==> src/rtl/seg7_pkg.sv <==
// Shared constants for the seven-segment display path.
// Segment bit 0 is segment a and bit 6 is segment g; all segments are active-high.
package seg7_pkg;
  localparam int NUM_DIGITS = 4;

  localparam logic [6:0] SEG_BLANK = 7'h00;

  localparam logic [6:0] SEG_0 = 7'h3F;
  localparam logic [6:0] SEG_1 = 7'h06;
  localparam logic [6:0] SEG_2 = 7'h5B;
  localparam logic [6:0] SEG_3 = 7'h4F;
  localparam logic [6:0] SEG_4 = 7'h66;
  localparam logic [6:0] SEG_5 = 7'h6D;
  localparam logic [6:0] SEG_6 = 7'h7D;
  localparam logic [6:0] SEG_7 = 7'h07;
  localparam logic [6:0] SEG_8 = 7'h7F;
  localparam logic [6:0] SEG_9 = 7'h6F;
  localparam logic [6:0] SEG_A = 7'h77;
  localparam logic [6:0] SEG_B = 7'h7C;
  localparam logic [6:0] SEG_C = 7'h39;
  localparam logic [6:0] SEG_D = 7'h5E;
  localparam logic [6:0] SEG_E = 7'h79;
  localparam logic [6:0] SEG_F = 7'h71;
endpackage

==> src/rtl/seg7_decode.sv <==
// Combinational hex-to-segment decoder.
// The output is active-high, with bit 0 driving segment a.
module seg7_decode
  import seg7_pkg::*;
(
  input  logic [3:0] i_val,
  output logic [6:0] o_seg
);
  always_comb begin
    o_seg = SEG_BLANK;
    case (i_val)
      4'h0: o_seg = SEG_0;
      4'h1: o_seg = SEG_1;
      4'h2: o_seg = SEG_2;
      4'h3: o_seg = SEG_3;
      4'h4: o_seg = SEG_4;
      4'h5: o_seg = SEG_5;
      4'h6: o_seg = SEG_6;
      4'h7: o_seg = SEG_7;
      4'h8: o_seg = SEG_8;
      4'h9: o_seg = SEG_9;
      4'hA: o_seg = SEG_A;
      4'hB: o_seg = SEG_B;
      4'hC: o_seg = SEG_C;
      4'hD: o_seg = SEG_D;
      4'hE: o_seg = SEG_E;
      4'hF: o_seg = SEG_F;
      default: o_seg = SEG_BLANK;
    endcase
  end
endmodule

==> src/rtl/seg7_history_scan.sv <==
// Tracks the last four distinct input values and scans them onto a 4-digit display.
// Digit 0 always shows the newest value; the module also keeps a saturating count of changes.
module seg7_history_scan
  import seg7_pkg::*;
#(
  parameter int SCAN_DIV = 4
) (
  input  logic       clk,
  input  logic       rst,
  input  logic [3:0] din,
  input  logic       hold,
  output logic [6:0] seg,
  output logic [3:0] an,
  output logic [7:0] changes
);
  localparam logic [15:0] PCNT_MAX = 16'(SCAN_DIV - 1);

  logic [3:0]                  r_din_q;
  logic [NUM_DIGITS-1:0][3:0]  r_hist;
  logic [15:0]                 r_pcnt;
  logic [1:0]                  r_idx;
  logic [7:0]                  r_changes;
  logic [6:0]                  r_seg;
  logic [3:0]                  r_an;

  logic                        w_chg;
  logic                        w_wrap;
  logic [NUM_DIGITS-1:0][3:0]  w_hist_next;
  logic [1:0]                  w_idx_next;
  logic [6:0]                  w_seg_next;

  assign w_chg  = (din != r_din_q);
  assign w_wrap = (r_pcnt == PCNT_MAX);

  // The display path uses next-state values, so a new value can appear in the same cycle it arrives.
  assign w_hist_next = (w_chg && !hold) ? {r_hist[NUM_DIGITS-2:0], din} : r_hist;
  assign w_idx_next  = w_wrap ? r_idx + 2'd1 : r_idx;

  seg7_decode u_dec (
    .i_val (w_hist_next[w_idx_next]),
    .o_seg (w_seg_next)
  );

  always_ff @(posedge clk) begin
    if (rst) begin
      r_din_q   <= 4'h0;
      r_hist    <= '0;
      r_pcnt    <= 16'd0;
      r_idx     <= 2'd0;
      r_changes <= 8'd0;
      r_an      <= 4'b0001;
      r_seg     <= SEG_0;
    end else begin
      if (w_chg) begin
        r_din_q <= din;
        if (r_changes != 8'hFF) r_changes <= r_changes + 8'd1;
      end
      r_hist <= w_hist_next;
      r_pcnt <= w_wrap ? 16'd0 : r_pcnt + 16'd1;
      r_idx  <= w_idx_next;
      r_an   <= 4'b0001 << w_idx_next;
      r_seg  <= w_seg_next;
    end
  end

  assign seg     = r_seg;
  assign an      = r_an;
  assign changes = r_changes;
endmodule

==> config.mk <==
export PLATFORM = asap7
export DESIGN_NAME = seg7_history_scan
export DESIGN_NICKNAME = d
export VERILOG_FILES = /design/src/rtl/seg7_pkg.sv /design/src/rtl/seg7_decode.sv /design/src/rtl/seg7_history_scan.sv
export SDC_FILE = /design/constraint.sdc
export NUM_CORES = 1
export LEC_CHECK = 0
export ABC_AREA = 1
export BUFFER_PORTS_ARGS = -buffer_cell BUFx4_ASAP7_75t_R
export CAP_MARGIN = 20
export CORE_ASPECT_RATIO = 0.6
export CORE_MARGIN = 2
export CORE_UTILIZATION = 49
export CORNER = BC
export CTS_CLUSTER_DIAMETER = 10
export DETAILED_ROUTE_END_ITERATION = 8
export PLACE_DENSITY = 0.79
export SLEW_MARGIN = 5
export SYNTH_ARGS = -nofsm -noshare
export SYNTH_HDL_FRONTEND = slang
export SYNTH_HIERARCHICAL = 1
export SYNTH_MINIMUM_KEEP_SIZE = 0
export SYNTH_SLANG_ARGS = --single-unit
==> constraint.sdc <==
# times in ps, capacitances in fF
create_clock -name clk -period 280 [get_ports clk]
set_input_delay 14 -clock clk [delete_from_list [all_inputs] [get_ports clk]]
set_output_delay 14 -clock clk [all_outputs]
set_load 2 [all_outputs]
== After elaboration in Yosys (flattened, before gate mapping) ==
Memory sizes are Yosys's and may differ from the RTL's. A register that Yosys moved wholly into a read port is not among the register bits.
Cells that the tools add are included.
Operators by class
  div/mod/pow operators: 0
  shifts and indexed selects: 1
  bitwise gates (word level): 0
  equal/unequal tests: 3
  add/subtract/negate cells: 3
  multiplexer cells: 4
  order comparisons: 1
  reductions and logical operators: 4
  $mul: 0
Operators with widths (count)
  16-bit by 1-bit adder with 16-bit output (second input constant): 1
  16-bit by 2-bit == test with 1-bit output (second input constant): 1
  16-bit 2-to-1 mux: 1
  8-bit by 1-bit adder with 8-bit output (second input constant): 1
  4-bit binary-select mux with 2-bit select: 1
  8-bit inequality test (second input constant): 1
  4-bit 2-to-1 mux: 1
  4-bit inequality test: 1
  1-bit by 2-bit left shift with 4-bit output (first input constant): 1
  2-bit by 3-bit < comparator with 1-bit output (second input constant): 1
  2-bit by 1-bit adder with 2-bit output (second input constant): 1
  2-bit 2-to-1 mux: 1
  2-bit AND reduction: 1
  2-bit OR reduction: 1
  1-bit logical AND: 1
  1-bit logical NOT: 1
Word-level totals
  register bits: 50
  memories kept: 1
  latch bits: 0
  ROM bits: 112
  memory bits (writable): 0
  logic and storage cells: 26
Memory list
  (name not given): words 16, width 7, rd ports 1, clocked after memory_dff 1, wr ports 0, RTL line seg7_decode.sv:11  | case (i_val)

== Depth between registers and ports, before layout ==
Gate-level depths: netlist (run 1).
  word-level depth: 5
  depth in mapped cells: 16

== Modules after synthesis ==
Netlist (run 1), hierarchy kept.
Modules (own cells, without submodules)
  seg7_history_scan: cells each 365, times used 1, area each 44.425 um^2, seq. area each 16.621 um^2
  seg7_decode: cells each 40, times used 1, area each 4.184 um^2, seq. area each 0.000 um^2

== Worst setup path before layout (run 1) ==
Ideal clock, no wire load.
  kind: reg-to-reg
  from: register r_pcnt[0]
  to: register r_seg[1], in the netlist seg[1]
  setup slack: 4.0 ps
  buffers on the path: 2
  arrival: 261.0 ps
  required time: 265.0 ps
  cell stages (with the launch flop): 16
  path through: DFFHQNx1 -> NOR2x2 -> INVx2 -> NOR2x1 -> NAND2x1 -> NOR2x1 -> XOR2x2 -> BUFx4f -> AOI21x1 -> NAND2x1 -> NAND2x1 -> BUFx6f -> XOR2x1 -> AO21x2 -> NAND2x2 -> OR2x2
On the way
  cells in the longest elaborated chain, start to end: 4
RTL lines
  start: declaration: RTL line seg7_history_scan.sv:20  | logic [15:0] r_pcnt;
  start signal: assignment: RTL line seg7_history_scan.sv:59  | r_pcnt <= w_wrap ? 16'd0 : r_pcnt + 16'd1;
  16-bit by 2-bit == test with 1-bit output: RTL line seg7_history_scan.sv:33  | assign w_wrap = (r_pcnt == PCNT_MAX);
  2-bit 2-to-1 mux: RTL line seg7_history_scan.sv:37  | assign w_idx_next = w_wrap ? r_idx + 2'd1 : r_idx;
  4-bit binary-select mux with 2-bit select: RTL line seg7_history_scan.sv:40  | .i_val (w_hist_next[w_idx_next]),
  4-bit 2-to-1 mux (implied by the code): RTL line seg7_history_scan.sv:40
  end: declaration: RTL line seg7_history_scan.sv:23  | logic [6:0] r_seg;
No other way between the ends. The select of a mux whose other input is x is not followed.
A chain may end at the register's enable or synchronous reset.

== Worst setup path after layout (run 1) ==
  from: register r_pcnt[0]
  to: register r_seg[3], in the netlist seg[3]
Same word-level chain as after synthesis.

==> qor.yml, run 1 <==
maxSlewViolCount: 0
powerDensity_nw_per_um2: 15900
synthToLayoutAreaGrowth_pct: 17.0
path_delay_family: "simple AND/OR/NAND/NOR gates"
synth_nets: 412
critPathMostFrequentCell: "AOI21x1"
final_cells: 521
cts_made_buffers: 9
fmax_mhz: 3710
ios: 26
vias: 3151
ys_types: 32
clock_sinks: 57
wl_m3_um: 340
track_usage_pct: 5.17
clk_path_buf_depth: 2
worst-path-max-fanout: 6
start_kind: "register"
gp_congestion: 0.573
synth_top_cell_area_share_pct: 34.2
clkLatencyLatePin_ps: 47
fin_crit_sh_pct: 96.4
final-seq-area_sq_um: 16.6
async_flop_share_pct: 0
n_antenna_cell: 0
multiInputGateArea_sq_um: 27.9
finalSetupViolations: 0
drt-initial-drc-count: 52
fp.dieH_um: 11.7
cp-end-kind: "register"
hpwlAfterDp_um: 617
grt_pass1_vias: 2940
syn-cell-area_sq_um: 48.6
yosysWarningCount: 33
place_inst: 493
hold_viol_final: 0
ant_nets: 0
relSlewSlack_pct: 72.2
fin_setup_tns_ps: 0
rsz0062_at_grt: "no"
h-tree-depth: 3
cts-root-buf: "BUFx4"
ys_ff_latch: 57
arrival_ps: 309
nets: 469
cpPeakStageDelay_ps: 46
post_drt_wl_per_cell_um: 1.51
n_fill_cell: 475
start_util_pct: 52.1
mostFrequentLayoutCells: "NAND2x1, DFFHQNx1, INVx1, NOR2x1, BUFx4"
die_area_sq_um: 197
period_needed_ps: 270
routed_wl_um: 789
synthFlopType: "DFFHQNx1"
drive_above_1_share_pct: 28.3
critPathBufInv: 3
wl_m2_um: 360
synth_area_leaders: "DFFHQNx1, NAND2x1, NOR2x1, AOI21x1, OAI21x1"
drc: 0
hold_class: "in2reg"
port_buffers: 25
cap_violations: 0
ir_drop_mv: 4.09
worst_pin_slew_ps: 89.1
path_cells: "NOR2x2 > INVx2 > NOR2x1 > NAND2x1 > NOR2x1 > XOR2x2 > BUFx2 > AOI21x1 > NAND2x1 > NAND2x2 > BUFx6f > AOI21x1 > AOI21x1 > OAI21x1 > OR2x2"
wl_m4_um: 70
clk_pin_slew_ps: 16
cts_tree: "done"
grt_max_degree: 35
dr.pass1.iters: 4
core.rowCount: 27
cpMaxStageDelayCell: "DFFHQNx1"
vias_per_cell: 6.05
grt_pass1_wl_um: 1320
fin_skew_ps: 2.89
yosysTopAreaCell: "DFFHQNx1"
seq_area_frac_synth_pct: 34.2
grt-ovfl-total: 0
status: "completed"
final_common_cell: "NAND2x1"
synthCells: 405
leakage_nw: 37.8
critPathRequiredTime_ps: 319
core-area_sq_um: 93.3
syn_area_per_cell_sq_um: 0.120
chipWidth_um: 16.9
r2r_slack_ps: 10
path_class: "reg2reg"
## through the flow
step	utilization [%]	total power [W]	setup WS, ps	cell area, sq um	hold WS (ps)
finish	61.0	0.000907	10.1	56.9	2.57
global route	61.0	0.000933	1.15	56.9	1.07
CTS	60.2	0.000903	2.49	56.2	0.593
detailed placement	57.3	0.000598	-1.12	53.5	36.8
global placement	57.3	0.000595	3.15	53.5	36.2
floorplan	-	0.000555	4.04	48.6	17.1
## worst register-to-register path: stages (launching register included)
cell,delay [ps]
DFFHQNx1,46
NOR2x2,13
INVx2,12
NOR2x1,11
NAND2x1,10
NOR2x1,14
XOR2x2,32
BUFx2,19
AOI21x1,10
NAND2x1,14
NAND2x2,14
BUFx6f,20
AOI21x1,14
AOI21x1,10
OAI21x1,10
OR2x2,14
## cells in the mapped netlist, types with 3 or more instances
cell / count
BUFx3: 7
NOR2x2: 6
AO21x1: 11
AND2x2: 5
OAI21x1: 24
AND3x1: 14
NAND2x2: 6
INVx1: 52
AOI21x1: 25
NOR2x1: 52
NAND2x1: 96
XNOR2x2: 7
BUFx4f: 3
INVx2: 3
XOR2x2: 8
OR2x2: 6
BUFx2: 4
DFFHQNx1: 57
## flip-flops by register name, indices dropped and copies added (netlist names)
| register | cells |
|---|---|
| r_pcnt | 16 |
| r_din_q | 4 |
| seg | 7 |
| r_idx | 2 |
| an | 4 |
| r_hist | 16 |
| changes | 8 |
## metal layers
metal	track usage, %	vias up	share of wire, %
M1	-	1348	-
M2	12.6	1644	46
M3	8.79	135	43
M4	2.36	24	8.9
M5	1.48	0	2.3
M6	0	0	0
M7	0	-	0
## final timing paths
| path | start | endpoint | depth (start not counted) |
|---|---|---|---|
| worst max register to register | r_pcnt[0] | seg[3] | 15 |
| worst min register to register | changes[4] | changes[4] | 1 |
| worst max-delay path | r_pcnt[0] | seg[3] | 15 |
| worst min-delay path | din[3] | r_din_q[3] | 4 |
## repair_timing
action	4_1_cts	5_1_grt
setup buffers	0	5
gates resized for setup	0	5
endpoints found under the setup margin	0	7
hold endpoints to repair	6	0
hold buffers	7	0
## cells by family after synthesis
| kind of cell | after synthesis | synth area share [%] |
|---|---|---|
| flops | 57 | 34.2 |
| buf+inv | 74 | 8.85 |
| xor+xnor | 16 | 5.31 |
| simple gates | 191 | 36.3 |
| compound gates | 67 | 15.3 |
## final cells by class
cell class | count | share of cell area (%)
Clock buffer | 12 | 3.20
Clock inverter | 4 | 0.615
Inverter | 58 | 4.84
Multi-Input combinational cell | 274 | 49.0
Sequential cell | 57 | 29.2
Tap cell | 54 | 2.77
Timing Repair Buffer | 62 | 10.4
## where the power goes
group          internal, W  switching [W]  total (W)
sequential        0.000336      0.0000142   0.000350
clock             0.000181       0.000129   0.000310
combinational     0.000110       0.000137   0.000247
total             0.000627       0.000280   0.000907
Note: power is estimated with default switching activity, not from simulation.
==> run 2, diff against run 1 <==
Settings changed: CORE_ASPECT_RATIO 0.6 to 1.1.
==> qor.yml, run 2 (synthesis results as in run 1) <==
grt-ovfl-total: 0  # unchanged
chipWidth_um: 13.5  # -20%
synthToLayoutAreaGrowth_pct: 17.9
clock_sinks: 57  # unchanged
h-tree-depth: 3  # unchanged
grt_max_degree: 35  # unchanged
final-seq-area_sq_um: 16.6  # unchanged
ant_nets: 0  # unchanged
post_drt_wl_per_cell_um: 1.34  # -12%
fin_crit_sh_pct: 96.6  # +0.19 points
wl_m3_um: 368  # +8.2%
wl_m2_um: 298  # -17%
relSlewSlack_pct: 75.0  # +2.8 points
clk_path_buf_depth: 2  # unchanged
drive_above_1_share_pct: 28.6  # +0.37 points
wl_m4_um: 36  # -49%
cts_made_buffers: 9  # unchanged
multiInputGateArea_sq_um: 27.9  # unchanged
mostFrequentLayoutCells: "NAND2x1, DFFHQNx1, NOR2x1"
clkLatencyLatePin_ps: 45  # -2 ps
worst_pin_slew_ps: 80.1  # -8.95 ps
fin_setup_tns_ps: 0  # unchanged
finalSetupViolations: 0  # unchanged
grt_pass1_wl_um: 1250  # -5.3%
powerDensity_nw_per_um2: 14700  # -7.6%
routed_wl_um: 729  # -7.6%
total_power_w: 0.000845  # -6.9%
final_common_cell: "NAND2x1"
vias: 3074  # -2.4%
path_class: "reg2reg"
period_needed_ps: 270  # +0.540 ps
maxSlewViolCount: 0  # unchanged
vias_per_cell: 5.65  # -6.6%
arrival_ps: 307  # about the same
clk_pin_slew_ps: 22  # +6 ps
place_area_sq_um: 54.5  # +1.8%
fin_skew_ps: 3.60  # +0.708 ps
status: "completed"
core.rowCount: 38  # +41%
fp.dieH_um: 14.4  # +23%
fin_area_sq_um: 57.3  # +0.77%
hold_viol_final: 0  # unchanged
rsz0062_at_grt: "yes"
hold_class: "in2reg"
ios: 26  # unchanged
drt-initial-drc-count: 30  # -42%
gp_congestion: 0.550  # -4.1%
fmax_mhz: 3700  # -0.20%
final_cells: 544  # +4.4%
hpwlAfterDp_um: 577  # -6.5%
grt_pass1_vias: 3063  # +4.2%
worst-path-max-fanout: 6  # unchanged
leakage_nw: 37.6  # -0.45%
n_fill_cell: 520  # +9.5%
ir_drop_mv: 4.49  # +9.7%
holdWs_ps: 2.26  # -0.309 ps
port_buffers: 25  # unchanged
track_usage_pct: 4.78  # -0.38 points
dr.pass1.iters: 4  # unchanged
critPathRequiredTime_ps: 317  # -2 ps
cap_violations: 0  # unchanged
n_antenna_cell: 0  # unchanged
cp-end-kind: "register"
place_inst: 518  # +5.1%
cts_tree: "done"
cts-root-buf: "BUFx2"
die_area_sq_um: 195  # -1.3%
core-area_sq_um: 96.4  # +3.3%
start_kind: "register"
start_util_pct: 50.4  # -1.7 points
drc: 0  # unchanged
nets: 471  # +0.43%
[run 2: changes by cell type in the layout (fill, tap and decap cells not counted), sizes merged]
cell  delta
INV      -4
BUF      +5
[run 2: report_power, final]
part / total (W) / switching [W] / internal (W) / leakage (nW)
sequential: 0.000349 / 0.0000141 / 0.000335 / 9.08
combinational: 0.000246 / 0.000136 / 0.000110 / 27.2
clock: 0.000250 / 0.000110 / 0.000140 / 1.34
total: 0.000845 / 0.000260 / 0.000584 / 37.6
[run 2: layout make-up]
class / instances / share of cell area, %
Multi-Input combinational cell: 274 / 48.6
Sequential cell: 57 / 29.0
Timing Repair Buffer: 64 / 10.7
Inverter: 58 / 4.83
Tap cell: 76 / 3.87
Clock buffer: 15 / 2.98
[run 2: worst max-delay path, stage by stage, from the launching register on]
cell	delay, ps
DFFHQNx1	49
NOR2x2	12
INVx2	10
NOR2x1	9
NAND2x1	10
NOR2x1	13
XOR2x2	35
BUFx6f	17
AOI21x1	9
NAND2x1	14
NAND2x2	15
BUFx6f	19
AOI21x1	12
OAI21x1	12
NAND2x2	10
OR2x2	14
[run 2: timing repair]
action / 4_1_cts / 5_1_grt
cloned: 0 / 0
gates resized for setup: 1 / 5
hold buffers: 5 / 2
endpoints found under the hold margin: 4 / 4
endpoints found under the setup margin: 1 / 6
pin swaps: 1 / 1
setup buffers: 0 / 4
[run 2: layer usage]
metal	share of wire, %	global-route usage (%)	vias to the layer above
M1	-	-	1352
M2	41	9.85	1622
M3	50	9.93	80
M4	4.9	1.33	20
M5	3.6	2.11	0
M6	0	0	0
M7	0	0	-
[run 2: through the flow]
step / utilization (%) / worst slack, ps
global placement: 56.5 / -0.352
CTS: 58.7 / 0.0166
finish: 59.5 / 9.57
detailed placement: 56.5 / -2.17
global route: 59.5 / -2.59
floorplan: - / 4.04
[run 2: worst paths after layout]
path	slack, ps	endpoint	startpoint	cells after the start
max	10	seg[0]	r_pcnt[1]	15
min	2	r_din_q[0]	din[0]	4
max reg2reg	10	seg[0]	r_pcnt[1]	15
min reg2reg	37	changes[4]	changes[4]	1
==> run 3, diff against run 2 <==
Settings changed: CORE_UTILIZATION 49 to 55, PLACE_DENSITY 0.79 to 0.84.
Clock period 280 ps to 303 ps, I/O delays scaled along.
==> qor.yml, run 3 (synthesis results as in run 1) <==
n_antenna_cell: 0  # unchanged
path_cells: "NOR2x2 > INVx2 > NOR2x1 > NAND2x1 > NOR2x1 > XOR2x2 > AOI21x1 > NAND2x1 > NAND2x1 > XOR2x1 > AO21x2 > NAND2x2 > OR2x2"
place_inst: 496  # -4.2%
drc: 0  # unchanged
port_buffers: 25  # unchanged
core-area_sq_um: 84.2  # -13%
grt_pass1_wl_um: 1220  # -2.8%
gp_congestion: 0.586  # +6.5%
track_usage_pct: 5.03  # +0.25 points
grt_pass1_vias: 2882  # -5.9%
cpMaxStageDelayCell: "DFFHQNx1"
relSlewSlack_pct: 75.4  # +0.39 points
h-tree-depth: 3  # unchanged
leakage_nw: 34.9  # -7.2%
chipWidth_um: 13.0  # -3.9%
multiInputGateArea_sq_um: 27.7  # -0.42%
status: "completed"
dr.pass1.iters: 4  # unchanged
post_drt_wl_per_cell_um: 1.36  # +1.2%
start_util_pct: 57.7  # +7.3 points
reg2reg_depth: 13  # -2
cpPeakStageDelay_ps: 50  # about the same
powerDensity_nw_per_um2: 14300  # -2.7%
hpwlAfterDp_um: 546  # -5.3%
ant_nets: 0  # unchanged
cts_tree: "done"
clk_pin_slew_ps: 24  # +2 ps
hold_class: "in2reg"
grt_max_degree: 35  # unchanged
crit_end: "seg[1]"
vias: 2928  # -4.7%
fin_crit_sh_pct: 96.1  # -0.46 points
core.rowCount: 35  # -7.9%
critPathMostFrequentCell: "NAND2x1"
start_kind: "register"
fp.dieH_um: 13.9  # -4.1%
startpoint: "r_pcnt[0]"
worst-path-max-fanout: 11  # +5
fmax_mhz: 3430  # -7.2%
worst_pin_slew_ps: 78.8  # -1.26 ps
nets: 448  # -4.9%
wl_m3_um: 368  # unchanged
cts_made_buffers: 9  # unchanged
drive_above_1_share_pct: 24.7  # -4.0 points
cap_violations: 0  # unchanged
final_common_cell: "NAND2x1"
wl_m4_um: 33  # -8.3%
final-seq-area_sq_um: 16.6  # unchanged
ios: 26  # unchanged
fin_setup_tns_ps: 0  # unchanged
critPathRequiredTime_ps: 340  # +23 ps
final_cells: 516  # -5.1%
worst_r2r_endpoint: "seg[1]"
clock_sinks: 57  # unchanged
ir_drop_mv: 4.99  # +11%
finalSetupViolations: 0  # unchanged
clkLatencyLatePin_ps: 45  # about the same
wl_m2_um: 276  # -7.4%
synthToLayoutAreaGrowth_pct: 13.3
die_area_sq_um: 180  # -7.9%
hold_viol_final: 0  # unchanged
path_class: "reg2reg"
cts-root-buf: "BUFx2"
clk_path_buf_depth: 2  # unchanged
grt-ovfl-total: 0  # unchanged
mostFrequentLayoutCells: "NAND2x1, DFFHQNx1, NOR2x1"
vias_per_cell: 5.67  # +0.42%
routed_wl_um: 700  # -4.0%
n_fill_cell: 406  # -22%
period_needed_ps: 291  # +20.8 ps
maxSlewViolCount: 0  # unchanged
arrival_ps: 328  # +21 ps
r2r_slack_ps: 12  # +2 ps
cp-end-kind: "register"
final_util_pct: 65.4  # +5.9 points
fin_skew_ps: 3.95  # +0.348 ps
r2r-start: "r_pcnt[0]"
drt-initial-drc-count: 80  # +170%
run 3: changes by cell type in the layout (fill, tap and decap cells not counted), sizes merged:
cell	change
BUF	-24
INV	+2
run 3: metal layers:
layer	global-route usage [%]	up-vias	part of all wire, %
M1	-	1306	-
M2	10.5	1516	39
M3	10.6	80	53
M4	1.31	26	4.7
M5	1.89	0	3.0
M6	0	0	0
M7	0	-	0
run 3: how the worst min path moves through the flow:
stage | start | end | slack [ps] | cells past startpoint
CTS | din[3] | r_din_q[3] | 0.8 | 4
global route | din[3] | r_din_q[3] | 0.7 | 4
finish | rst | changes[7] | 0.6 | 2
detailed placement | changes[4] | changes[4] | 36 | 1
global placement | changes[4] | changes[4] | 36 | 1
floorplan | din[0] | r_din_q[0] | 18 | 2
run 3: final cells by class:
cell class,instances,area share (%)
inverters,58,5.03
clock inverters,2,0.265
multi-input cells,274,50.4
well taps,70,3.71
repair buffers,41,7.18
flip-flops and latches,57,30.2
clock buffers,14,3.26
run 3: critical path: cells and delay by family (launching register included):
| kind | cells | cell delay [ps] |
|---|---|---|
| compound gates | 2 | 39 |
| simple gates | 8 | 104 |
| flops | 1 | 50 |
| xor+xnor | 2 | 72 |
| buf+inv | 1 | 13 |
run 3: through the flow:
| stage | instance area (sq um) | setup WS (ps) | power [W] | hold slack [ps] |
|---|---|---|---|---|
| final | 55.1 | 11.7 | 0.000789 | 0.616 |
| after floorplan | 48.6 | 27.0 | 0.000513 | 18.2 |
| after global routing | 55.1 | -0.423 | 0.000815 | 0.664 |
| after detailed placement | 52.8 | 1.74 | 0.000543 | 36.4 |
| after CTS | 55.0 | 2.57 | 0.000792 | 0.813 |
| after global placement | 52.8 | 5.76 | 0.000541 | 35.9 |
run 3: repair_timing:
action	4_1_cts	5_1_grt
hold buffers	4	0
endpoints found under the hold margin	4	0
resized for setup	0	2
endpoints found under the setup margin	0	7
setup buffers	0	0
run 3: report_power, final:
group	switching, W	leakage, nW	internal (W)
Combinational	0.000122	24.3	0.0000891
Clock	0.000110	1.58	0.000146
Sequential	0.0000132	9.08	0.000309
